This design was run with modified .lib files in place of the original ASAP7 PDK's. Gate delays, capacitances and power were changed (see the excerpt below), so these are not the results of the original ASAP7. The PDK's .lef, .gds and wire RC files are unchanged.

===== src/rtl/branch_resolve_unit.sv =====
// ---------------------------------------------------------------------------
// branch_resolve_unit
//
// Execute-stage branch resolution. Evaluates conditional branches, JAL and
// JALR, computes the actual target and next PC, and compares the next PC
// with the one fetch predicted. Produces registered resolution, BTB-update
// and flush outputs. After a mispredict it squashes the wrong-path
// instructions already in flight, using a down-counter.
//
// Optional feature macro: BRU_PERF_CNT_EN
//   defined     -> perf_branches / perf_mispredicts are live 32-bit counters
//   not defined -> both ports tied to 0, no counter flops
//
// Parameters:
//   KILL_CYCLES           non-stalled cycles squashed after a mispredict (1-7)
//
// Ports:
//   clk, reset            rising-edge clock, synchronous active-high reset
//   stall                 freezes capture, kill counter and all outputs
//   in_valid, in_pc       instruction present / its PC
//   in_op                 branch opcode (non-branch codes never mispredict)
//   in_rs1, in_rs2        operand values
//   in_imm                sign-extended offset
//   in_pred_pc            next PC chosen by fetch
//   branch_taken_execute  pulse: resolved op was a taken branch or jump
//   pc_execute            PC of the resolved instruction
//   target_pc_execute     computed target, regardless of direction
//   flush                 pulse: mispredict, fetch must redirect
//   redirect_pc           correct next PC, valid while flush is high
//   link_value            in_pc+4 for JAL/JALR, 0 otherwise
//   squash                high while the kill counter is nonzero
//   perf_branches         branch-class capture count
//   perf_mispredicts      mispredict capture count
// ---------------------------------------------------------------------------
module branch_resolve_unit #(
    parameter int KILL_CYCLES = 2
) (
    input  logic        clk,
    input  logic        reset,
    input  logic        stall,
    input  logic        in_valid,
    input  logic [31:0] in_pc,
    input  logic [3:0]  in_op,
    input  logic [31:0] in_rs1,
    input  logic [31:0] in_rs2,
    input  logic [31:0] in_imm,
    input  logic [31:0] in_pred_pc,
    output logic        branch_taken_execute,
    output logic [31:0] pc_execute,
    output logic [31:0] target_pc_execute,
    output logic        flush,
    output logic [31:0] redirect_pc,
    output logic [31:0] link_value,
    output logic        squash,
    output logic [31:0] perf_branches,
    output logic [31:0] perf_mispredicts
);

    // state | meaning
    // IDLE  | kill_cnt == 0, valid instructions are captured
    // KILL  | kill_cnt  > 0, incoming instructions are squashed
    typedef enum logic {
        IDLE = 1'b0,
        KILL = 1'b1
    } kill_state_t;

    localparam logic [2:0] KILL_LOAD = 3'(KILL_CYCLES);

    localparam logic [3:0] OP_JAL  = 4'b0010;
    localparam logic [3:0] OP_JALR = 4'b0011;
    localparam logic [3:0] OP_BEQ  = 4'b1000;
    localparam logic [3:0] OP_BNE  = 4'b1001;
    localparam logic [3:0] OP_BLT  = 4'b1100;
    localparam logic [3:0] OP_BGE  = 4'b1101;
    localparam logic [3:0] OP_BLTU = 4'b1110;
    localparam logic [3:0] OP_BGEU = 4'b1111;

    logic [2:0]  kill_cnt;
    logic [2:0]  kill_cnt_next;
    kill_state_t kill_state;

    logic        is_branch;
    logic        is_link;
    logic        taken;
    logic [31:0] target;
    logic [31:0] pc_plus4;
    logic [31:0] actual_next;
    logic        mispredict;
    logic        capture;

    logic        taken_next;
    logic [31:0] pc_next;
    logic [31:0] target_next;
    logic        flush_next;
    logic [31:0] redirect_next;
    logic [31:0] link_next;

    assign kill_state = (kill_cnt != 3'd0) ? KILL : IDLE;
    assign squash     = (kill_state == KILL);

    // ------------------------------------------------------------------
    // Resolution datapath
    // ------------------------------------------------------------------
    assign pc_plus4 = in_pc + 32'd4;

    always_comb begin
        is_branch = 1'b1;
        is_link   = 1'b0;
        taken     = 1'b0;
        target    = in_pc + in_imm;
        case (in_op)
            OP_JAL: begin
                is_link = 1'b1;
                taken   = 1'b1;
            end
            OP_JALR: begin
                is_link = 1'b1;
                taken   = 1'b1;
                target  = (in_rs1 + in_imm) & 32'hFFFF_FFFE;
            end
            OP_BEQ:  taken = (in_rs1 == in_rs2);
            OP_BNE:  taken = (in_rs1 != in_rs2);
            OP_BLT:  taken = ($signed(in_rs1) <  $signed(in_rs2));
            OP_BGE:  taken = ($signed(in_rs1) >= $signed(in_rs2));
            OP_BLTU: taken = (in_rs1 <  in_rs2);
            OP_BGEU: taken = (in_rs1 >= in_rs2);
            default: is_branch = 1'b0;
        endcase
    end

    assign actual_next = taken ? target : pc_plus4;
    assign mispredict  = is_branch && (actual_next != in_pred_pc);
    assign capture     = in_valid && !stall && (kill_state == IDLE);

    // ------------------------------------------------------------------
    // Next-state / next-output logic. Everything holds by default, which
    // gives the stall behaviour; a non-stalled edge clears the pulses and
    // either counts down the kill window or captures.
    // ------------------------------------------------------------------
    always_comb begin
        kill_cnt_next = kill_cnt;
        taken_next    = branch_taken_execute;
        pc_next       = pc_execute;
        target_next   = target_pc_execute;
        flush_next    = flush;
        redirect_next = redirect_pc;
        link_next     = link_value;

        if (!stall) begin
            taken_next = 1'b0;
            flush_next = 1'b0;
            case (kill_state)
                KILL: kill_cnt_next = kill_cnt - 3'd1;
                IDLE: begin
                    if (in_valid) begin
                        taken_next  = is_branch && taken;
                        pc_next     = in_pc;
                        target_next = target;
                        link_next   = is_link ? pc_plus4 : 32'd0;
                        if (mispredict) begin
                            flush_next    = 1'b1;
                            redirect_next = actual_next;
                            kill_cnt_next = KILL_LOAD;
                        end
                    end
                end
                default: kill_cnt_next = 3'd0;
            endcase
        end
    end

    always_ff @(posedge clk) begin
        if (reset) begin
            kill_cnt             <= 3'd0;
            branch_taken_execute <= 1'b0;
            pc_execute           <= 32'd0;
            target_pc_execute    <= 32'd0;
            flush                <= 1'b0;
            redirect_pc          <= 32'd0;
            link_value           <= 32'd0;
        end else begin
            kill_cnt             <= kill_cnt_next;
            branch_taken_execute <= taken_next;
            pc_execute           <= pc_next;
            target_pc_execute    <= target_next;
            flush                <= flush_next;
            redirect_pc          <= redirect_next;
            link_value           <= link_next;
        end
    end

    // ------------------------------------------------------------------
    // Performance counters
    // ------------------------------------------------------------------
`ifdef BRU_PERF_CNT_EN
    logic [31:0] perf_br_q;
    logic [31:0] perf_mp_q;

    always_ff @(posedge clk) begin
        if (reset) begin
            perf_br_q <= 32'd0;
            perf_mp_q <= 32'd0;
        end else if (capture) begin
            if (is_branch) begin
                perf_br_q <= perf_br_q + 32'd1;
            end
            if (mispredict) begin
                perf_mp_q <= perf_mp_q + 32'd1;
            end
        end
    end

    assign perf_branches    = perf_br_q;
    assign perf_mispredicts = perf_mp_q;
`else
    assign perf_branches    = 32'd0;
    assign perf_mispredicts = 32'd0;

    // capture only feeds the counters; keep it referenced in this build
    logic unused_capture;
    assign unused_capture = capture;
`endif

endmodule


===== config.mk =====
export PLATFORM = asap7
export DESIGN_NAME = branch_resolve_unit
export DESIGN_NICKNAME = d
export VERILOG_FILES = /design/src/rtl/branch_resolve_unit.sv
export SDC_FILE = /design/constraint.sdc
export NUM_CORES = 1
export LEC_CHECK = 0
export BUFFER_PORTS_ARGS = -buffer_cell BUFx2_ASAP7_75t_R
export CAP_MARGIN = 20
export CORE_MARGIN = 0.75
export CORE_UTILIZATION = 45
export CORNER = TC
export CTS_CLUSTER_SIZE = 20
export DETAILED_ROUTE_END_ITERATION = 6
export PLACE_DENSITY = 0.71
export SKIP_LAST_GASP = 1
export SYNTH_ARGS = -nofsm -noshare
export SYNTH_HDL_FRONTEND = slang
export SYNTH_SLANG_ARGS = --single-unit
export TC_NLDM_LIB_FILES = /design/modified/asap7sc7p5t_AO_RVT_TT_nldm_211120.lib /design/modified/asap7sc7p5t_INVBUF_RVT_TT_nldm_220122.lib /design/modified/asap7sc7p5t_OA_RVT_TT_nldm_211120.lib /design/modified/asap7sc7p5t_SIMPLE_RVT_TT_nldm_211120.lib /design/modified/asap7sc7p5t_SEQ_RVT_TT_nldm_220123.lib

===== constraint.sdc =====
# times in ps, capacitances in fF
create_clock -name clk -period 600 [get_ports clk]
set_input_delay 120 -clock clk [delete_from_list [all_inputs] [get_ports clk]]
set_output_delay 120 -clock clk [all_outputs]
set_load 3 [all_outputs]

===== asap7_excerpts/config.mk =====
# Excerpt of asap7/config.mk
# A value set with ?= is a default, which the design's own settings replace.
export DONT_USE_CELLS          = *x1p*_ASAP7* *xp*_ASAP7*
export DONT_USE_CELLS          += SDF* ICG*
export PLACE_DENSITY ?= 0.60
export MIN_ROUTING_LAYER       ?= M2
export MIN_CLK_ROUTING_LAYER   ?= M4
export MAX_ROUTING_LAYER       ?= M7

===== asap7_excerpts/tech.lef =====
# Excerpt of asap7/lef/asap7_tech_1x_201209.lef
LAYER M1
  TYPE ROUTING ;
  DIRECTION VERTICAL ;
  PITCH 0.036 ;
  WIDTH 0.018 ;
END M1
LAYER M2
  TYPE ROUTING ;
  DIRECTION HORIZONTAL ;
  WIDTH 0.018 ;
  PITCH 0.045 0.036 ;
END M2
LAYER M3
  TYPE ROUTING ;
  DIRECTION VERTICAL ;
  PITCH 0.036 ;
  WIDTH 0.018 ;
END M3
LAYER M4
  TYPE ROUTING ;
  DIRECTION HORIZONTAL ;
  PITCH 0.048 ;
  WIDTH 0.024 ;
END M4
LAYER M5
  TYPE ROUTING ;
  DIRECTION VERTICAL ;
  PITCH 0.048 ;
  WIDTH 0.024 ;
END M5
LAYER M6
  TYPE ROUTING ;
  DIRECTION HORIZONTAL ;
  PITCH 0.064 ;
  WIDTH 0.032 ;
END M6
LAYER M7
  TYPE ROUTING ;
  DIRECTION VERTICAL ;
  PITCH 0.064 ;
  WIDTH 0.032 ;
  TYPE ROUTING ;
  DIRECTION VERTICAL ;
END M7
# Excerpt of asap7/lef/asap7sc7p5t_28_R_1x_220121a.lef
SITE asap7sc7p5t
  CLASS CORE ;
  SIZE 0.054 BY 0.270 ;
END asap7sc7p5t

===== asap7_excerpts/setRC.tcl =====
# Excerpt of asap7/setRC.tcl
# Resistance in kohm and capacitance in fF, per um of wire. Final timing uses extracted values instead.
set_layer_rc -layer M2 -resistance 4.62311E-02 -capacitance 1.84542E-01
set_layer_rc -layer M3 -resistance 3.63251E-02 -capacitance 1.53955E-01
set_layer_rc -layer M4 -resistance 2.03083E-02 -capacitance 1.89434E-01
set_layer_rc -layer M5 -resistance 1.93005E-02 -capacitance 1.71593E-01
set_layer_rc -layer M6 -resistance 1.18619E-02 -capacitance 1.76146E-01
set_layer_rc -layer M7 -resistance 1.25311E-02 -capacitance 1.47030E-01
set_wire_rc -signal -resistance 3.23151E-02 -capacitance 1.73323E-01
set_wire_rc -clock -resistance 5.13971E-02 -capacitance 1.44549E-01

===== asap7_excerpts/modified/cells.lib =====
/* Modified .lib (not the original ASAP7 values) */
/* An excerpt, not the whole library; the values are the modified ones that the flow read. It holds,
   for a selection of cell families, the type with the most total area after synthesis (run 1). Some
   cells of the worst setup path after layout (run 1) are included. Some of that path's arcs have
   their delay table, with only the index points near the path's slews and loads. Where several
   tables fit an arc's edges, the slowest sets its delay; tables that set no delay on this path are
   left out. Further tables are examples, with their first few index points only. All files have the
   units and conditions of the first. Other cells, attributes and tables are omitted. */
/* /design/modified/asap7sc7p5t_AO_RVT_TT_nldm_211120.lib (modified) */
library (asap7sc7p5t_AO_RVT_TT_nldm_211120) {
  delay_model : table_lookup;
  capacitive_load_unit (1,ff);
  leakage_power_unit : "1pW";
  time_unit : "1ps";
  voltage_unit : "1V";
  nom_voltage : 0.7;
  lu_table_template (delay_template_7x7_x1) {
    variable_1 : input_net_transition;
    variable_2 : total_output_net_capacitance;
  }
  cell (AO21x1_ASAP7_75t_R) {
    area : 0.08748;
    leakage_power () {
      value : 173.506;
    }
    pin (Y) {
      direction : output;
      function : "(A1 * A2) + (B)";
    }
    pin (A1) {
      direction : input;
      capacitance : 0.45038;
      rise_capacitance : 0.45038;
      fall_capacitance : 0.443458;
    }
    pin (A2) {
      direction : input;
      capacitance : 0.461716;
      rise_capacitance : 0.461716;
      fall_capacitance : 0.461384;
    }
    pin (B) {
      direction : input;
      capacitance : 0.462297;
      rise_capacitance : 0.457253;
      fall_capacitance : 0.462297;
    }
  }
  cell (AO22x2_ASAP7_75t_R) {
    area : 0.1458;
    pin (Y) {
      direction : output;
      function : "(A1 * A2) + (B1 * B2)";
      timing () {
        related_pin : "B2";
        timing_sense : positive_unate;
        timing_type : combinational;
        when : "(!A1 * A2 * B1)";
        cell_fall (delay_template_7x7_x1) {
          index_1 ("20, 40, 80");
          index_2 ("1.44, 2.88");
          values ( \
            "23.2403, 25.9677", \
            "28.042, 30.7832", \
            "35.3315, 38.1846" \
          );
        }
      }
    }
    pin (A1) {
      direction : input;
      capacitance : 0.413257;
      rise_capacitance : 0.413257;
      fall_capacitance : 0.41241;
    }
    pin (A2) {
      direction : input;
      capacitance : 0.452529;
      rise_capacitance : 0.447214;
      fall_capacitance : 0.452529;
    }
    pin (B1) {
      direction : input;
      capacitance : 0.442348;
      rise_capacitance : 0.442348;
      fall_capacitance : 0.435573;
    }
    pin (B2) {
      direction : input;
      capacitance : 0.473762;
      rise_capacitance : 0.473737;
      fall_capacitance : 0.473762;
    }
  }
}
/* /design/modified/asap7sc7p5t_INVBUF_RVT_TT_nldm_220122.lib (modified) */
library (asap7sc7p5t_INVBUF_RVT_TT_nldm_211120) {
  lu_table_template (delay_template_7x7_x1) {
    variable_1 : input_net_transition;
    variable_2 : total_output_net_capacitance;
  }
  cell (BUFx2_ASAP7_75t_R) {
    area : 0.0729;
    leakage_power () {
      value : 261.938;
    }
    pin (Y) {
      direction : output;
      function : "A";
    }
    pin (A) {
      direction : input;
      capacitance : 0.400709;
      rise_capacitance : 0.400709;
      fall_capacitance : 0.400672;
    }
  }
  cell (BUFx6f_ASAP7_75t_R) {
    area : 0.1458;
    pin (Y) {
      direction : output;
      function : "A";
      timing () {
        related_pin : "A";
        timing_sense : positive_unate;
        timing_type : combinational;
        cell_fall (delay_template_7x7_x1) {
          index_1 ("5, 10, 20, 40, 80");
          index_2 ("2.88, 5.76, 11.52");
          values ( \
            "11.8918, 13.5782, 16.3981", \
            "13.2644, 14.9521, 17.7777", \
            "15.9453, 17.6092, 20.435", \
            "20.4553, 22.2017, 25.1257", \
            "26.6839, 28.585, 31.631" \
          );
        }
      }
    }
    pin (A) {
      direction : input;
      capacitance : 0.902153;
      rise_capacitance : 0.901267;
      fall_capacitance : 0.902153;
    }
  }
  cell (INVx1_ASAP7_75t_R) {
    area : 0.04374;
    leakage_power () {
      value : 65.9949;
    }
    pin (Y) {
      direction : output;
      function : "!A";
      timing () {
        related_pin : "A";
        timing_sense : negative_unate;
        timing_type : combinational;
        cell_rise (delay_template_7x7_x1) {
          index_1 ("5, 10");
          index_2 ("0.72, 1.44, 2.88");
          values ( \
            "6.00922, 8.56189, 13.5507", \
            "7.56844, 10.1058, 15.0622" \
          );
        }
      }
    }
    pin (A) {
      direction : input;
      capacitance : 0.626127;
      rise_capacitance : 0.626127;
      fall_capacitance : 0.625843;
    }
  }
}
/* /design/modified/asap7sc7p5t_OA_RVT_TT_nldm_211120.lib (modified) */
library (asap7sc7p5t_OA_RVT_TT_nldm_211120) {
  lu_table_template (delay_template_7x7_x1) {
    variable_1 : input_net_transition;
    variable_2 : total_output_net_capacitance;
  }
  cell (OA211x2_ASAP7_75t_R) {
    area : 0.11664;
    leakage_power () {
      value : 232.916;
    }
    pin (Y) {
      direction : output;
      function : "(A1 * B * C) + (A2 * B * C)";
    }
    pin (A1) {
      direction : input;
      capacitance : 0.517378;
      rise_capacitance : 0.51211;
      fall_capacitance : 0.517378;
    }
    pin (A2) {
      direction : input;
      capacitance : 0.547922;
      rise_capacitance : 0.54765;
      fall_capacitance : 0.547922;
    }
    pin (B) {
      direction : input;
      capacitance : 0.417441;
      rise_capacitance : 0.417441;
      fall_capacitance : 0.410802;
    }
    pin (C) {
      direction : input;
      capacitance : 0.428721;
      rise_capacitance : 0.428721;
      fall_capacitance : 0.419607;
    }
  }
  cell (OA21x2_ASAP7_75t_R) {
    area : 0.10206;
    pin (Y) {
      direction : output;
      function : "(A1 * B) + (A2 * B)";
      timing () {
        related_pin : "B";
        timing_sense : positive_unate;
        timing_type : combinational;
        when : "(A1 * !A2)";
        cell_fall (delay_template_7x7_x1) {
          index_1 ("10, 20");
          index_2 ("1.44, 2.88");
          values ( \
            "15.3423, 17.7899", \
            "18.2921, 20.7398" \
          );
        }
      }
    }
    pin (A1) {
      direction : input;
      capacitance : 0.587965;
      rise_capacitance : 0.579974;
      fall_capacitance : 0.587965;
    }
    pin (A2) {
      direction : input;
      capacitance : 0.619984;
      rise_capacitance : 0.618959;
      fall_capacitance : 0.619984;
    }
    pin (B) {
      direction : input;
      capacitance : 0.607013;
      rise_capacitance : 0.607013;
      fall_capacitance : 0.599018;
    }
  }
}
/* /design/modified/asap7sc7p5t_SIMPLE_RVT_TT_nldm_211120.lib (modified) */
library (asap7sc7p5t_SIMPLE_RVT_TT_nldm_211120) {
  lu_table_template (delay_template_7x7_x1) {
    variable_1 : input_net_transition;
    variable_2 : total_output_net_capacitance;
  }
  power_lut_template (power_template_7x7_x1) {
    variable_1 : input_transition_time;
    variable_2 : total_output_net_capacitance;
  }
  cell (AND2x2_ASAP7_75t_R) {
    area : 0.08748;
    leakage_power () {
      value : 359.486;
    }
    pin (Y) {
      direction : output;
      function : "(A * B)";
      timing () {
        related_pin : "A";
        timing_sense : positive_unate;
        timing_type : combinational;
        cell_fall (delay_template_7x7_x1) {
          index_1 ("5, 10, 20, 40");
          index_2 ("5.76, 11.52");
          values ( \
            "20.7626, 27.8433", \
            "22.0425, 29.2015", \
            "24.6802, 31.7944", \
            "29.6311, 36.7597" \
          );
        }
      }
      internal_power () {
        related_pin : "B";
        rise_power (power_template_7x7_x1) {
          index_1 ("5, 10, 20");
          index_2 ("1.44, 2.88, 5.76");
          values ( \
            "0.10856, 0.113475, 0.118507", \
            "0.106463, 0.111324, 0.116472", \
            "0.102686, 0.105507, 0.109997" \
          );
        }
      }
    }
    pin (A) {
      direction : input;
      capacitance : 0.44466;
      rise_capacitance : 0.44466;
      fall_capacitance : 0.432495;
    }
    pin (B) {
      direction : input;
      capacitance : 0.484216;
      rise_capacitance : 0.483943;
      fall_capacitance : 0.484216;
    }
  }
  cell (MAJx2_ASAP7_75t_R) {
    area : 0.13122;
    leakage_power () {
      value : 381.484;
    }
    pin (Y) {
      direction : output;
      function : "(A * B) + (A * C) + (B * C)";
      timing () {
        related_pin : "A";
        timing_sense : positive_unate;
        timing_type : combinational;
        cell_rise (delay_template_7x7_x1) {
          index_1 ("5, 10");
          index_2 ("1.44, 2.88, 5.76");
          values ( \
            "12.8658, 15.1488, 19.0252", \
            "13.7416, 16.0201, 19.8963" \
          );
        }
      }
    }
    pin (A) {
      direction : input;
      capacitance : 0.45419;
      rise_capacitance : 0.453913;
      fall_capacitance : 0.45419;
    }
    pin (B) {
      direction : input;
      capacitance : 0.85706;
      rise_capacitance : 0.850265;
      fall_capacitance : 0.85706;
    }
    pin (C) {
      direction : input;
      capacitance : 0.728848;
      rise_capacitance : 0.728848;
      fall_capacitance : 0.728215;
    }
  }
  cell (NAND2x1_ASAP7_75t_R) {
    area : 0.08748;
    leakage_power () {
      value : 245.423;
    }
    pin (Y) {
      direction : output;
      function : "(!A) + (!B)";
      timing () {
        related_pin : "A";
        timing_sense : negative_unate;
        timing_type : combinational;
        cell_rise (delay_template_7x7_x1) {
          index_1 ("5, 10, 20");
          index_2 ("0.72, 1.44, 2.88");
          values ( \
            "10.4809, 13.4747, 19.314", \
            "12.2134, 15.3055, 21.1254", \
            "15.9082, 18.942, 24.834" \
          );
        }
      }
    }
    pin (A) {
      direction : input;
      capacitance : 1.02979;
      rise_capacitance : 1.02979;
      fall_capacitance : 0.99213;
    }
    pin (B) {
      direction : input;
      capacitance : 1.02994;
      rise_capacitance : 1.0284;
      fall_capacitance : 1.02994;
    }
  }
  cell (NOR2x1_ASAP7_75t_R) {
    area : 0.08748;
    leakage_power () {
      value : 224.031;
    }
    pin (Y) {
      direction : output;
      function : "(!A * !B)";
      timing () {
        related_pin : "A";
        timing_sense : negative_unate;
        timing_type : combinational;
        cell_rise (delay_template_7x7_x1) {
          index_1 ("5, 10, 20");
          index_2 ("0.72, 1.44");
          values ( \
            "7.02708, 9.15136", \
            "8.16553, 10.3066", \
            "9.97305, 12.3555" \
          );
        }
      }
    }
    pin (A) {
      direction : input;
      capacitance : 0.781061;
      rise_capacitance : 0.75172;
      fall_capacitance : 0.781061;
    }
    pin (B) {
      direction : input;
      capacitance : 0.7934;
      rise_capacitance : 0.7934;
      fall_capacitance : 0.791474;
    }
  }
  cell (OR3x1_ASAP7_75t_R) {
    area : 0.08748;
    leakage_power () {
      value : 238.075;
    }
    pin (Y) {
      direction : output;
      function : "(A) + (B) + (C)";
      timing () {
        related_pin : "A";
        timing_sense : positive_unate;
        timing_type : combinational;
        cell_fall (delay_template_7x7_x1) {
          index_1 ("5, 10");
          index_2 ("0.72, 1.44, 2.88");
          values ( \
            "21.8839, 24.9393, 29.9883", \
            "22.7678, 25.8241, 30.857" \
          );
        }
      }
    }
    pin (A) {
      direction : input;
      capacitance : 0.514613;
      rise_capacitance : 0.514613;
      fall_capacitance : 0.512788;
    }
    pin (B) {
      direction : input;
      capacitance : 0.481164;
      rise_capacitance : 0.471316;
      fall_capacitance : 0.481164;
    }
    pin (C) {
      direction : input;
      capacitance : 0.481413;
      rise_capacitance : 0.470647;
      fall_capacitance : 0.481413;
    }
  }
  cell (TIELOx1_ASAP7_75t_R) {
    area : 0.04374;
    leakage_power () {
      value : 3.55952;
    }
    pin (L) {
      direction : output;
      function : "0";
    }
  }
  cell (XNOR2x2_ASAP7_75t_R) {
    area : 0.16038;
    leakage_power () {
      value : 570.054;
    }
    pin (Y) {
      direction : output;
      function : "(A * B) + (!A * !B)";
      timing () {
        related_pin : "B";
        timing_sense : negative_unate;
        timing_type : combinational;
        when : "!A";
        cell_fall (delay_template_7x7_x1) {
          index_1 ("5, 10");
          index_2 ("1.44, 2.88");
          values ( \
            "21.8429, 24.1816", \
            "22.7924, 25.1095" \
          );
        }
      }
      internal_power () {
        related_pin : "B";
        when : "!A";
        rise_power (power_template_7x7_x1) {
          index_1 ("5, 10");
          index_2 ("1.44, 2.88, 5.76");
          values ( \
            "0.362371, 0.368171, 0.373871", \
            "0.359442, 0.365001, 0.370492" \
          );
        }
      }
    }
    pin (A) {
      direction : input;
      capacitance : 1.01156;
      rise_capacitance : 1.00713;
      fall_capacitance : 1.01156;
    }
    pin (B) {
      direction : input;
      capacitance : 0.977962;
      rise_capacitance : 0.977962;
      fall_capacitance : 0.869201;
    }
  }
}
/* /design/modified/asap7sc7p5t_SEQ_RVT_TT_nldm_220123.lib (modified) */
library (asap7sc7p5t_SEQ_RVT_TT_nldm_220123) {
  lu_table_template (delay_template_7x7) {
    variable_1 : input_net_transition;
    variable_2 : total_output_net_capacitance;
  }
  power_lut_template (passive_power_template_7x1) {
    variable_1 : input_transition_time;
  }
  cell (DFFHQNx1_ASAP7_75t_R) {
    area : 0.2916;
    leakage_power () {
      value : 613.398;
    }
    pin (QN) {
      direction : output;
      function : "IQN";
      timing () {
        related_pin : "CLK";
        timing_sense : non_unate;
        timing_type : rising_edge;
        cell_rise (delay_template_7x7) {
          index_1 ("5, 10");
          index_2 ("0.72, 1.44");
          values ( \
            "47.8233, 52.7937", \
            "49.5835, 54.5595" \
          );
        }
      }
    }
    pin (CLK) {
      direction : input;
      capacitance : 0.365547;
      rise_capacitance : 0.36534;
      fall_capacitance : 0.365547;
      internal_power () {
        when : "(!D * !QN)";
        fall_power (passive_power_template_7x1) {
          index_1 ("5, 10, 20");
          values ( \
            "0.407424, 0.404988, 0.400799" \
          );
        }
      }
    }
    pin (D) {
      direction : input;
      capacitance : 0.430293;
      rise_capacitance : 0.430293;
      fall_capacitance : 0.427894;
    }
    ff (IQN,IQNN) {
      clocked_on : "CLK";
      next_state : "!D";
    }
  }
}

# results with the modified .lib
; Word-level counts from Yosys, hierarchy flattened
; Cells that the tools add are included.
[op_classes]
n_addsub = 4
bitwise = 2
shift = 0
n_eq_ne = 13
muxes = 15
n_mul = 0
magnitude_cmp = 4
n_div = 0
reduce_logical = 8
[ops]
columns = cell, count
row1 = 32-bit 2-to-1 mux, 3
row2 = 32-bit adder, 2
row3 = 32-bit greater-or-equal comparator, 2
row4 = 32-bit < comparator, 2
row5 = 32-bit != test, 2
row6 = "32-bit by 3-bit adder with 32-bit output, second input constant", 1
row7 = 32-bit == test, 1
row8 = "4-bit == test, second input constant", 6
row9 = "4-bit by 2-bit == test with 1-bit output, second input constant", 2
row10 = 1-bit 2-to-1 mux, 8
row11 = 8-bit OR reduction, 1
row12 = 1-bit case mux with 7 select lines, 1
row13 = 3-bit 2-to-1 mux, 2
row14 = 3-bit case mux with 2 select lines, 1
row15 = 3-bit AND reduction, 2
row16 = "2-bit != test, second input constant", 2
row17 = 4-bit AND reduction, 1
row18 = 3-bit nonzero test, 1
row19 = "3-bit by 1-bit subtractor with 3-bit output, second input constant", 1
row20 = 1-bit logical AND, 2
row21 = 1-bit inverter, 2
row22 = 2-bit OR reduction, 1
[word_totals]
mem_bits_ro = 0
n_memories = 0
out_inout_bits = 195
ff_bits = 133
input_bits = 168
elab_cells = 53
latch_bits = 0
ramBits = 0

; Depth between registers and ports, before layout
; Gate-level depths: netlist (run 1).
[logic_depth]
depth_word = 9
ltp_mapped = 20
depth_no_buf = 17

; Worst setup path before layout (run 1)
; OpenSTA, ideal clock, no wires.
[synth_timing]
kind = input port to flip-flop
from = input port in_rs1[9]
to = register redirect_pc[16]
arrival_time_ps = 577.9
setup_time_ps = 20.7
cell_stages = 19
path_buffers = 4
t_required_ps = 579.3
path_slack_ps = 1.4
path_cell_list = BUFx3 XNOR2x2 AND4x1 OA211x2 OA21x2 OR4x1 AO22x2 OR3x2 OR3x1 BUFx6f BUFx3 OR3x1 NAND2x1 NOR3x1 OR5x1 OR5x1 BUFx2 AO21x1 AOI21x1
[synth_via]
elab_chain_cells = 6
elab_cells_between_ends = 13
cone_classes = 1 x add/sub / 4 x order compare / 3 x eq/ne / 3 x mux / 2 x reduce/logical
[synth_lines]
columns = item, line
row1 = from (decl), 44  ; input logic [31:0] in_rs1,
row2 = "32-bit < comparator, or another cell as far along", 123  ; OP_BLT: taken = ($signed(in_rs1) < $signed(in_rs2));
row3 = 1-bit case mux with 7 select lines or 32-bit 2-to-1 mux (tied branches), 111  ; case (in_op)
row4 = 32-bit 2-to-1 mux (*), 131  ; assign actual_next = taken ? target : pc_plus4;
row5 = 32-bit != test, 132  ; assign mispredict = is_branch && (actual_next != in_pred_pc);
row6 = 1-bit logical AND, 132
row7 = 4-bit AND reduction (no line), --
row8 = to (signal assigned), 187  ; redirect_pc <= redirect_next;
row9 = to (decl), 52  ; output logic [31:0] redirect_pc,
; Every way passes the cells marked *; elsewhere a longest branch is shown, timed or not.
; A chain may end at the register's enable or synchronous reset.

; Final worst setup path (run 1)
[layout_timing]
from = input port in_rs2[15]
to = register redirect_pc[11]
[layout_via]
elab_chain_cells = 6
elab_cells_between_ends = 11
cone_classes = 4 x order compare / 3 x eq/ne / 2 x mux / 2 x reduce/logical
[layout_lines]
columns = item, line
row1 = from (decl), 45  ; input logic [31:0] in_rs2,
row2 = "32-bit < comparator, or another cell as far along", 123
row3 = 1-bit case mux with 7 select lines (*), 111
row4 = 32-bit 2-to-1 mux (*), 131
row5 = 32-bit != test, 132
row6 = 1-bit logical AND, 132
row7 = 4-bit AND reduction (no line), --
; Marks and branches as above.

; The excerpt's cells in the synthesized netlist (run 1)
[synth_cells_by_type]
columns = cell, count, total_area_um2
row1 = DFFHQNx1, 133, 38.783
row2 = XNOR2x2, 102, 16.359
row3 = AND2x2, 179, 15.659
row4 = BUFx2, 212, 15.455
row5 = OA211x2, 123, 14.347
row6 = AO21x1, 114, 9.973
row7 = INVx1, 219, 9.579
row8 = OA21x2, 79, 8.063
row9 = OR3x1, 69, 6.036
row10 = MAJx2, 44, 5.774
row11 = NAND2x1, 61, 5.336
row12 = NOR2x1, 51, 4.461
row13 = BUFx6f, 3, 0.437
row14 = AO22x2, 1, 0.146
row15 = TIELOx1, 1, 0.044
row16 = other types (31), 560, 70.655
row17 = total, 1951, 221.106

; Worst setup path after layout (run 1), arc by arc
; Extracted parasitics: loads include the wires, and delays are computed at the effective capacitance, not at the whole load.
[layout_path_start]
kind = input port to flip-flop
port_arrival_ps = 120.0
[layout_arcs]
columns = cell, arc, edges, input_wire_delay_ps, in_slew_ps, load_cap_fF, cell_delay_ps
row1 = BUFx2, A to Y, rise to rise, 0.0, 0.1, 1.94, 12.3
row2 = XNOR2x2, B to Y, rise to fall, 0.2, 9.8, 0.76, 21.6
row3 = AND4x1, C to Y, fall to fall, 0.1, 6.1, 2.18, 15.2
row4 = OA211x2, B to Y, fall to fall, 0.5, 13.9, 0.69, 29.5
row5 = OA21x2, B to Y, fall to fall, 0.1, 10.5, 1.03, 14.8
row6 = OR4x1, A to Y, fall to fall, 0.1, 8.1, 3.31, 37.4
row7 = AO22x2, B2 to Y, fall to fall, 1.1, 28.4, 1.31, 25.0
row8 = OR3x2, C to Y, fall to fall, 0.1, 8.7, 1.25, 30.0
row9 = OR3x1, B to Y, fall to fall, 0.1, 11.5, 3.13, 33.2
row10 = BUFx6f, A to Y, fall to fall, 0.4, 24.4, 9.78, 19.5
row11 = BUFx6f, A to Y, fall to fall, 0.2, 13.9, 10.22, 17.0
row12 = AND3x1, B to Y, fall to fall, 0.2, 14.1, 1.04, 13.8
row13 = OR3x1, A to Y, fall to fall, 0.1, 7.9, 0.51, 21.5
row14 = OR5x1, D to Y, fall to fall, 0.0, 8.7, 0.89, 39.6
row15 = OR4x1, C to Y, fall to fall, 0.1, 14.6, 1.05, 33.8
row16 = OR5x1, B to Y, fall to fall, 0.1, 13.9, 0.95, 37.1
row17 = BUFx6f, A to Y, fall to fall, 0.1, 15.1, 6.59, 16.2
row18 = AND2x2, A to Y, fall to fall, 1.3, 10.6, 8.38, 24.8
row19 = OA211x2, A2 to Y, fall to fall, 1.1, 26.2, 0.54, 29.0
[layout_path_end]
arrival_time_ps = 597.5
t_required_ps = 640.7
path_slack_ps = 43.2

# results with the modified .lib
==> metrics.cfg, run 1 <==
[yosys]
synth_top_cell_by_area=DFFHQNx1
synthFlopType=DFFHQNx1
ys_seq_area_share_pct=17.5
synth.most_common_cell=INVx1
async_flop_share_pct=0
synth-seq-cells=133
ys_top_cells_by_count=INVx1 (219), BUFx2 (212), AND2x2 (179)
synthesis.instances=1951
synth_top_area_share_pct=17.5
yosysWarnings=1
syn_avg_cell_area_um2=0.113
synth_area_um2=221
synth_area_leaders=DFFHQNx1 (18%), XNOR2x2 (7.4%), AND2x2 (7.1%), BUFx2 (7.0%), OA211x2 (6.5%)
ys_types=46

[die]
die_x_um=23.7
fp.dieArea_um2=560
io_pins=363
start_util_pct=45.7
coreArea_um2=484
die_h_um=23.7
std_cell_rows=81

[final_layout]
fillCellCount=2611
nNetsFinal=2419
final_core_util_pct=52.3
layout-drive-gt1-share_pct=52.2
antennaDiodeCount=0
layout.cells.non_filler=2424
syn2layout_area_growth_pct=14.6

[setup_path]
crit_family=simple AND/OR/NAND/NOR gates
worstPathRequired_ps=641
critical_path.cell_chain=BUFx2 > XNOR2x2 > AND4x1 > OA211x2 > OA21x2 > OR4x1 > AO22x2 > OR3x2 > OR3x1 > BUFx6f > BUFx6f > AND3x1 > OR3x1 > OR5x1 > OR4x1 > OR5x1 > BUFx6f > AND2x2 > OA211x2
r2r-end=target_pc_execute[0]
end_kind=register
worstPathArrival_ps=597
reg2reg_slack_ps=284
cp_max_fo=15
r2r_cells=6
cp-start-kind=primary input
cp.depth=19
path_class=in2reg
crit_top_cell=BUFx6f
worst_path_largest_cell_delay_ps=40
r2r_start=kill_cnt[0]
worst-path-buf-inv=4
slowest_stage=OR5x1

[route]
wl_per_cell_um=2.50
vias=18843
dr.pass1.iters=4
routed_wl_um=6050
drt_iter0_drc=398
drc=0
ant_nets=0
routed_via_density=7.77

[cts]
cts_buffer_depth=2
clkTransAtPathRegs_ps=8
cts_hold_buf=0
cts_resized=0
cts-buffers-inserted=17
ctsHtreeMaxLevel=4
clock_latency_ps=52
cts_tree=done
cts.sinks=133
cts_setup_buffers=0
root_buffer=BUFx8

[pwr]
finalPower_mw=0.939
p_per_area_nw_per_um2=3710
peakVddDrop_uv=2250
p_leak_nw=467

[placed_design]
gp_congestion=0.605
dp_hpwl_um=5070
io_buffers=298
pre_cts_ws_ps=-4.09
dp.cells=2392

[timing]
worstMarginPinSlew_ps=217
timing.final.crit_share_pct=92.8
fmax_mhz=1800
period_needed_ps=557
hold_ws_ps=53.3
max-slew-margin-rel_pct=32.1
hold_viol=0
rsz0062_at_grt=false
setup_slack_ps=43.2
maxSlewViolCount=0
finalClockSkew_ps=4.48
finalSetupViolCount=0

[grt]
grt_max_degree=114
grt-ovfl-total=0
grt_pass1_wl_um=8960
track_usage_pct=12.7
grt_pass1_vias=16826

[min_path]
worstHoldStart=redirect_pc[20]
hp-class=reg2reg
hold_depth=1
hold_end=redirect_pc[20]

[status]
status=finished, final reports clean

[run]
cap_violations=0

-- routing by layer --
layer  global-route usage [%]  routed length, um  vias up  part of all wire (%)
M4                       4.22                719      247                    12
M6                          0                  0        0                     0
M3                       24.7               2770     1375                    46
M7                          0                  0        -                     0
M5                       3.40                239        6                   3.9
M1                          -                  -     7147                     -
M2                       29.6               2330    10068                    38
-- power breakdown --
group          leakage, nW  switching [mW]  internal, mW
clock                 17.9           0.109         0.190
combinational          370           0.225         0.205
sequential            79.0         0.00517         0.205
total                  467           0.339         0.600
-- cell type report --
cell class | instances | area [um2] | area share (%)
Clock buffer | 19 | 5.45 | 2.15
Clock inverter | 13 | 1.04 | 0.408
Inverter | 219 | 9.59 | 3.78
Multi-Input combinational cell | 1368 | 155 | 61.3
Sequential cell | 133 | 38.8 | 15.3
Tap cell | 162 | 4.72 | 1.86
Tie cell | 64 | 2.80 | 1.10
Timing Repair Buffer | 446 | 35.7 | 14.1
-- stage by stage --
| stage | setup TNS [ps] | instance area, um2 |
|---|---|---|
| after global routing | 0 | 253 |
| after CTS | 0 | 253 |
| final | 0 | 253 |
| after detailed placement | -41.5 | 247 |
| after global placement | 0 | 247 |
| after floorplan | 0 | 224 |
-- worst max-delay path by stage --
stage	start	to
2_1_floorplan	in_rs1[9]	redirect_pc[16]
3_3_place_gp	in_rs1[12]	redirect_pc[12]
3_5_place_dp	in_rs2[15]	redirect_pc[7]
4_1_cts	in_rs2[15]	redirect_pc[0]
5_1_grt	in_rs2[15]	redirect_pc[2]
6_report	in_rs2[15]	redirect_pc[11]
-- sequential cells by signal, indices dropped and copies added (netlist names) --
register	cells
kill_cnt	3
link_value	32
target_pc_execute	32
flush	1
pc_execute	32
redirect_pc	32
branch_taken_execute	1
-- kinds of logic after synthesis --
logic type | after synthesis | share of synthesized area, %
simple gates | 643 | 27.5
xor+xnor | 190 | 13.8
fa+ha+maj | 46 | 2.80
compound gates | 489 | 26.2
buf+inv | 449 | 12.1
flops | 133 | 17.5
other cells | 1 | 0.0198
-- cell usage in the layout (no fill, tap or decap), types with 17 or more instances in the layout --
master    count
AND2x2      179
AND3x1       87
AND4x1       39
AND5x1       18
AO21x1      114
AO221x1      18
AOI211x1     21
AOI21x1      24
BUFx2       300
BUFx3       131
BUFx6f       17
DFFHQNx1    133
INVx1       218
MAJx2        44
NAND2x1      61
NOR2x1       51
NOR3x1       23
OA211x2     123
OA21x2       79
OAI21x1      35
OAI22x1      24
OR2x2        66
OR3x1        69
OR4x1        22
TIELOx1      64
XNOR2x2     102
XOR2x2       84
(Power assumes the default switching activity.)
==> run 2, diff against run 1 <==
--- a/config.mk
+++ b/config.mk
@@ -12,7 +12,7 @@
 export CORNER = TC
 export CTS_CLUSTER_SIZE = 20
 export DETAILED_ROUTE_END_ITERATION = 6
-export PLACE_DENSITY = 0.71
+export PLACE_DENSITY = 0.69
 export SKIP_LAST_GASP = 1
 export SYNTH_ARGS = -nofsm -noshare
 export SYNTH_HDL_FRONTEND = slang
==> constraint.sdc (replaced) <==
# times in ps, capacitances in fF
create_clock -name clk -period 610 [get_ports clk]
set_input_delay 122 -clock clk [delete_from_list [all_inputs] [get_ports clk]]
set_output_delay 122 -clock clk [all_outputs]
set_load 3 [all_outputs]
# results with the modified .lib
==> run 2 against run 1 <==
Against the previous run:
- non-clock buffer count down 41
- global-route usage shrank 0.13 points
- core utilization fell by 0.76 points
- sequential share of layout area up 0.23 points
==> metrics.cfg, run 2 (synthesis results as in run 1) <==
[status]
status=finished, final reports clean

[final_layout]
final_cell_mix=BUFx2 (298), INVx1 (218), AND2x2 (179)
syn2layout_area_growth_pct=13.0
layout-drive-gt1-share_pct=51.3  ; -0.88 points
stdcell_area_um2=250  ; -1.5%
final_core_util_pct=51.6  ; -0.76 points
antennaDiodeCount=0  ; unchanged
mostFrequentLayoutCell=BUFx2
fillCellCount=2597  ; -0.54%
layout.cells.non_filler=2383  ; -1.7%
nNetsFinal=2378  ; -1.7%

[setup_path]
cp-start-kind=primary input
worstPathRequired_ps=651  ; +10 ps
cp_max_fo=14  ; -1
crit_top_cell=BUFx6f
path_class=in2reg
critical_path.cell_chain=BUFx2 > XNOR2x2 > AND4x1 > OA211x2 > OA21x2 > OR4x1 > AO22x2 > OR3x2 > OR3x1 > BUFx6f > BUFx6f > AND3x1 > OR3x1 > OR5x1 > OR4x1 > OR5x1 > BUFx6f > AND2x2 > OA211x2
slowest_stage=OR5x1
end_kind=register
worstPathArrival_ps=604  ; +7 ps
worst_path_largest_cell_delay_ps=38  ; about the same

[timing]
fmax_mhz=1770
finalSetupViolCount=0  ; unchanged
tns_ps=0  ; unchanged
maxSlewViolCount=0  ; unchanged
period_needed_ps=564
max-slew-margin-rel_pct=43.3  ; +11 points
setup_slack_ps=46.4  ; +3.23 ps
hold_viol=0  ; unchanged
finalClockSkew_ps=3.59  ; -0.888 ps
timing.final.crit_share_pct=92.4
worstMarginPinSlew_ps=182  ; -35.8 ps
rsz0062_at_grt=false
hold_ws_ps=54.1  ; +0.794 ps

[pwr]
finalPower_mw=0.919  ; -2.2%
p_sw_mw=0.332  ; -2.0%
swShare_pct=36.2  ; +0.083 points
p_leak_nw=457  ; -2.3%
peakVddDrop_uv=1830  ; -19%
intPower_mw=0.586  ; -2.3%
p_per_area_nw_per_um2=3680  ; -0.76%
seqPwrFrac_pct=22.5  ; +0.2 points
clockPowerShare_pct=32.4  ; +0.5 points
combPwrFrac_pct=45.1  ; -0.7 points

[placed_design]
placed_area_um2=243  ; -1.5%
dp_hpwl_um=5010  ; -1.1%
dp.cells=2351  ; -1.7%
pre_cts_ws_ps=0.268  ; +4.35 ps
gp_congestion=0.618  ; +2.1%
io_buffers=298  ; unchanged

[route]
routed_wl_um=5970  ; -1.3%
drt_iter0_drc=374  ; -6.0%
ant_nets=0  ; unchanged
routed_via_density=7.73  ; -0.58%
dr.pass1.iters=4  ; unchanged
drc=0  ; unchanged
wl_per_cell_um=2.51  ; +0.36%
vias=18417  ; -2.3%

[cts]
cts-buffers-inserted=17  ; unchanged
cts_setup_buffers=0  ; unchanged
root_buffer=BUFx8
cts.sinks=133  ; unchanged
clkTransAtPathRegs_ps=8  ; about the same
cts_buffer_depth=2  ; unchanged
clock_latency_ps=52  ; about the same
cts_hold_buf=0  ; unchanged
ctsHtreeMaxLevel=4  ; unchanged
cts_tree=done
cts_resized=0  ; unchanged

[grt]
grt_max_degree=58  ; -49%
grt-ovfl-total=0  ; unchanged
grt_pass1_vias=16497  ; -2.0%
grt_pass1_wl_um=8880  ; -0.89%
track_usage_pct=12.5  ; -0.13 points

[die]
die_h_um=23.7  ; unchanged
io_pins=363  ; unchanged
start_util_pct=45.7  ; unchanged
fp.dieArea_um2=560  ; unchanged
coreArea_um2=484  ; unchanged
die_x_um=23.7  ; unchanged
std_cell_rows=81  ; unchanged

[run]
cap_violations=0  ; unchanged

[min_path]
hp-class=reg2reg

-- run 2: cell types whose count changed in the layout (fill, tap and decap cells not counted) --
cell	before	now
BUFx2	300	298
BUFx3	131	93
BUFx4f	0	2
BUFx6f	17	14
INVx3	1	2
INVx5	2	1
-- run 2: final timing paths --
kind                         from               to  slack [ps]  cells past startpoint
setup / recovery       in_rs2[13]   redirect_pc[7]          46                     19
hold / removal    redirect_pc[17]  redirect_pc[17]          54                      1
setup reg to reg      kill_cnt[0]   link_value[24]         285                      6
hold reg to reg   redirect_pc[17]  redirect_pc[17]          54                      1
-- run 2: per-layer routing --
metal  global-route usage, %  vias to the layer above  wire length (um)
M7                         0                        -                 0
M6                         0                        0                 0
M5                      3.66                        2               253
M4                      3.54                      241               662
M3                      24.3                     1284              2730
M2                      29.9                     9823              2330
M1                         -                     7067                 -
-- run 2: layout make-up --
| type | count | area, um2 | area share [%] |
|---|---|---|---|
| Multi-Input combinational cell | 1368 | 155 | 62.2 |
| Sequential cell | 133 | 38.8 | 15.5 |
| Timing Repair Buffer | 405 | 31.9 | 12.8 |
| Inverter | 219 | 9.59 | 3.84 |
| Clock buffer | 19 | 5.54 | 2.22 |
| Tap cell | 162 | 4.72 | 1.89 |
| Tie cell | 64 | 2.80 | 1.12 |
| Clock inverter | 13 | 1.01 | 0.403 |
-- run 2: power by group through the flow --
stage	sequential [mW]	clock, mW	combinational (mW)
detailed placement	0.210	0	0.412
finish	0.207	0.297	0.415
global route	0.207	0.308	0.433
floorplan	0.209	0	0.334
CTS	0.207	0.298	0.413
global placement	0.210	0	0.409
-- run 2: worst max-delay path, delay by kind of cell --
family,cells,cell delay [ps]
and+or+nand+nor,10,289
AOI/OAI and AO/OA,4,99
xor gates and xnor gates,1,22
buffers and inverters,4,66
==> run 3, diff against run 2 <==
--- a/config.mk
+++ b/config.mk
@@ -8,12 +8,12 @@
 export BUFFER_PORTS_ARGS = -buffer_cell BUFx2_ASAP7_75t_R
 export CAP_MARGIN = 20
 export CORE_MARGIN = 0.75
-export CORE_UTILIZATION = 45
+export CORE_UTILIZATION = 40
 export CORNER = TC
 export CTS_CLUSTER_SIZE = 20
 export DETAILED_ROUTE_END_ITERATION = 6
-export PLACE_DENSITY = 0.69
 export SKIP_LAST_GASP = 1
+export SLEW_MARGIN = 10
 export SYNTH_ARGS = -nofsm -noshare
 export SYNTH_HDL_FRONTEND = slang
 export SYNTH_SLANG_ARGS = --single-unit
==> constraint.sdc (replaced) <==
# times in ps, capacitances in fF
create_clock -name clk -period 640 [get_ports clk]
set_input_delay 128 -clock clk [delete_from_list [all_inputs] [get_ports clk]]
set_output_delay 128 -clock clk [all_outputs]
set_load 3 [all_outputs]
# results with the modified .lib
==> run 3 against run 2 <==
Against the previous run:
- register-to-register slack gained 36 ps
- count of clock-buffer cells in the layout is 2 lower
- first-iteration DRC count increased by 8.0%
- worst setup slack better by 3.1 ps
- global-route usage down 0.75 points
- largest power group unchanged
- wire length grew 4.0%
- non-clock buffer count shrank 28
- final area down 0.92%
- critical endpoint is now redirect_pc[31]
==> metrics.cfg, run 3 (synthesis results as in run 1) <==
[pwr]
clockPowerShare_pct=32.2  ; -0.2 points
p_leak_nw=449  ; -1.6%
p_sw_mw=0.318  ; -4.2%
seqPwrFrac_pct=22.6  ; about the same
finalPower_mw=0.868  ; -5.5%
peakVddDrop_uv=1830  ; -0.13%
intPower_mw=0.549  ; -6.2%
swShare_pct=36.7  ; +0.49 points
combPwrFrac_pct=45.2  ; about the same
p_per_area_nw_per_um2=3510  ; -4.6%

[timing]
finalSetupViolCount=0  ; unchanged
hold_viol=0  ; unchanged
maxSlewViolCount=0  ; unchanged
worstMarginPinSlew_ps=251  ; +69.9 ps
max-slew-margin-rel_pct=21.4  ; -22 points
fmax_mhz=1690
tns_ps=0  ; unchanged
setup_slack_ps=49.5  ; +3.06 ps
period_needed_ps=591
finalClockSkew_ps=7.50  ; +3.90 ps
timing.final.crit_share_pct=92.3
rsz0062_at_grt=false

[setup_path]
r2r_cells=6  ; unchanged
r2r-end=target_pc_execute[0]
path_class=in2reg
end_kind=register
cp-start-kind=primary input
r2r_start=kill_cnt[0]
timing.critical_path.to=redirect_pc[31]
worstPathArrival_ps=626  ; +22 ps
cp_max_fo=23  ; +9
reg2reg_slack_ps=321  ; +36 ps
critPathLaunch=in_rs2[28]
worstPathRequired_ps=676  ; +25 ps

[placed_design]
gp_congestion=0.571  ; -7.7%
dp_hpwl_um=5130  ; +2.5%
pre_cts_ws_ps=-3.68  ; -3.95 ps
placed_area_um2=241  ; -0.89%
io_buffers=298  ; unchanged

[route]
routed_wl_um=6210  ; +4.0%
ant_nets=0  ; unchanged
drc=0  ; unchanged
routed_via_density=7.79  ; +0.76%
vias=18417  ; unchanged
dr.pass1.iters=4  ; unchanged
drt_iter0_drc=404  ; +8.0%
wl_per_cell_um=2.63  ; +4.8%

[cts]
clock_latency_ps=54  ; +2 ps
cts.sinks=133  ; unchanged
clkTransAtPathRegs_ps=8  ; about the same
cts_tree=done
cts_setup_buffers=0  ; unchanged
cts_resized=0  ; unchanged
cts_hold_buf=0  ; unchanged
ctsHtreeMaxLevel=4  ; unchanged
cts_buffer_depth=2  ; unchanged
cts-buffers-inserted=17  ; unchanged
root_buffer=BUFx8

[die]
fp.dieArea_um2=626  ; +12%
std_cell_rows=86  ; +6.2%
die_h_um=25.0  ; +5.7%
io_pins=363  ; unchanged
coreArea_um2=545  ; +13%
die_x_um=25.0  ; +5.7%
start_util_pct=40.5  ; -5.1 points

[final_layout]
layout-drive-gt1-share_pct=50.7  ; -0.62 points
fillCellCount=2955  ; +14%
antennaDiodeCount=0  ; unchanged
mostFrequentLayoutCell=BUFx2
nNetsFinal=2350  ; -1.2%
syn2layout_area_growth_pct=11.9
final_cell_mix=BUFx2 (298), INVx1 (218), AND2x2 (179)
stdcell_area_um2=247  ; -0.92%

[status]
status=finished, final reports clean

[grt]
grt_pass1_wl_um=9160  ; +3.2%
grt-ovfl-total=0  ; unchanged
grt_max_degree=114  ; +97%
track_usage_pct=11.8  ; -0.75 points
grt_pass1_vias=16624  ; +0.77%

[min_path]
hp-class=reg2reg

[run]
cap_violations=0  ; unchanged

## run 3: cell types whose count changed in the layout (fill, tap and decap cells not counted), sizes merged
cell  delta
BUF     -30
INV      +2
## run 3: worst min-delay path by stage
| stage | startpoint | endpoint | slack [ps] | cells after the start |
|---|---|---|---|---|
| final | redirect_pc[1] | redirect_pc[1] | 53 | 1 |
| after global routing | redirect_pc[17] | redirect_pc[17] | 54 | 1 |
| after CTS | redirect_pc[17] | redirect_pc[17] | 54 | 1 |
| after detailed placement | redirect_pc[17] | redirect_pc[17] | 53 | 1 |
| after global placement | redirect_pc[13] | redirect_pc[13] | 53 | 1 |
| after floorplan | redirect_pc[29] | redirect_pc[29] | 51 | 1 |
## run 3: layout make-up
class / instances / area (um2) / area share, %
tie cells: 64 / 2.80 / 1.13
flip-flops and latches: 133 / 38.8 / 15.7
clock buffers: 17 / 5.31 / 2.14
multi-input cells: 1368 / 155 / 62.8
well taps: 172 / 5.02 / 2.03
inverters: 219 / 9.59 / 3.88
repair buffers: 377 / 29.5 / 11.9
clock inverters: 15 / 1.11 / 0.448
## run 3: stage by stage
stage,util [%],std cells,hold WS (ps)
after floorplan,-,2014,51.3
after global placement,44.2,2333,53.5
after detailed placement,44.2,2333,53.0
after CTS,45.4,2365,53.6
after global routing,45.4,2365,54.3
final,45.4,2365,53.1
## run 3: metal layers
metal  global-route usage [%]  routed length, um
M2                       28.6               2570
M3                       22.8               2840
M4                       3.07                568
M5                       2.83                226
M6                          0                  3
M7                          0                  0
## run 3: worst max-delay path, stage by stage
cell     delay (ps)
BUFx2            14
XNOR2x2          18
AND4x1           30
AND3x1           27
BUFx3            18
AND4x1           27
AND4x1           25
OA31x2           24
OR3x2            16
OR3x1            18
BUFx3            17
BUFx3            26
AND5x1           33
AO211x2          21
XNOR2x2          22
OR5x1            35
OR5x1            60
NAND2x2          41
AO21x1           19
## run 3: power groups by stage
stage,clock network (mW),registers (mW),logic (mW)
floorplan,0,0.199,0.319
global placement,0,0.200,0.388
detailed placement,0,0.200,0.391
CTS,0.281,0.197,0.392
global route,0.290,0.197,0.411
finish,0.279,0.197,0.392
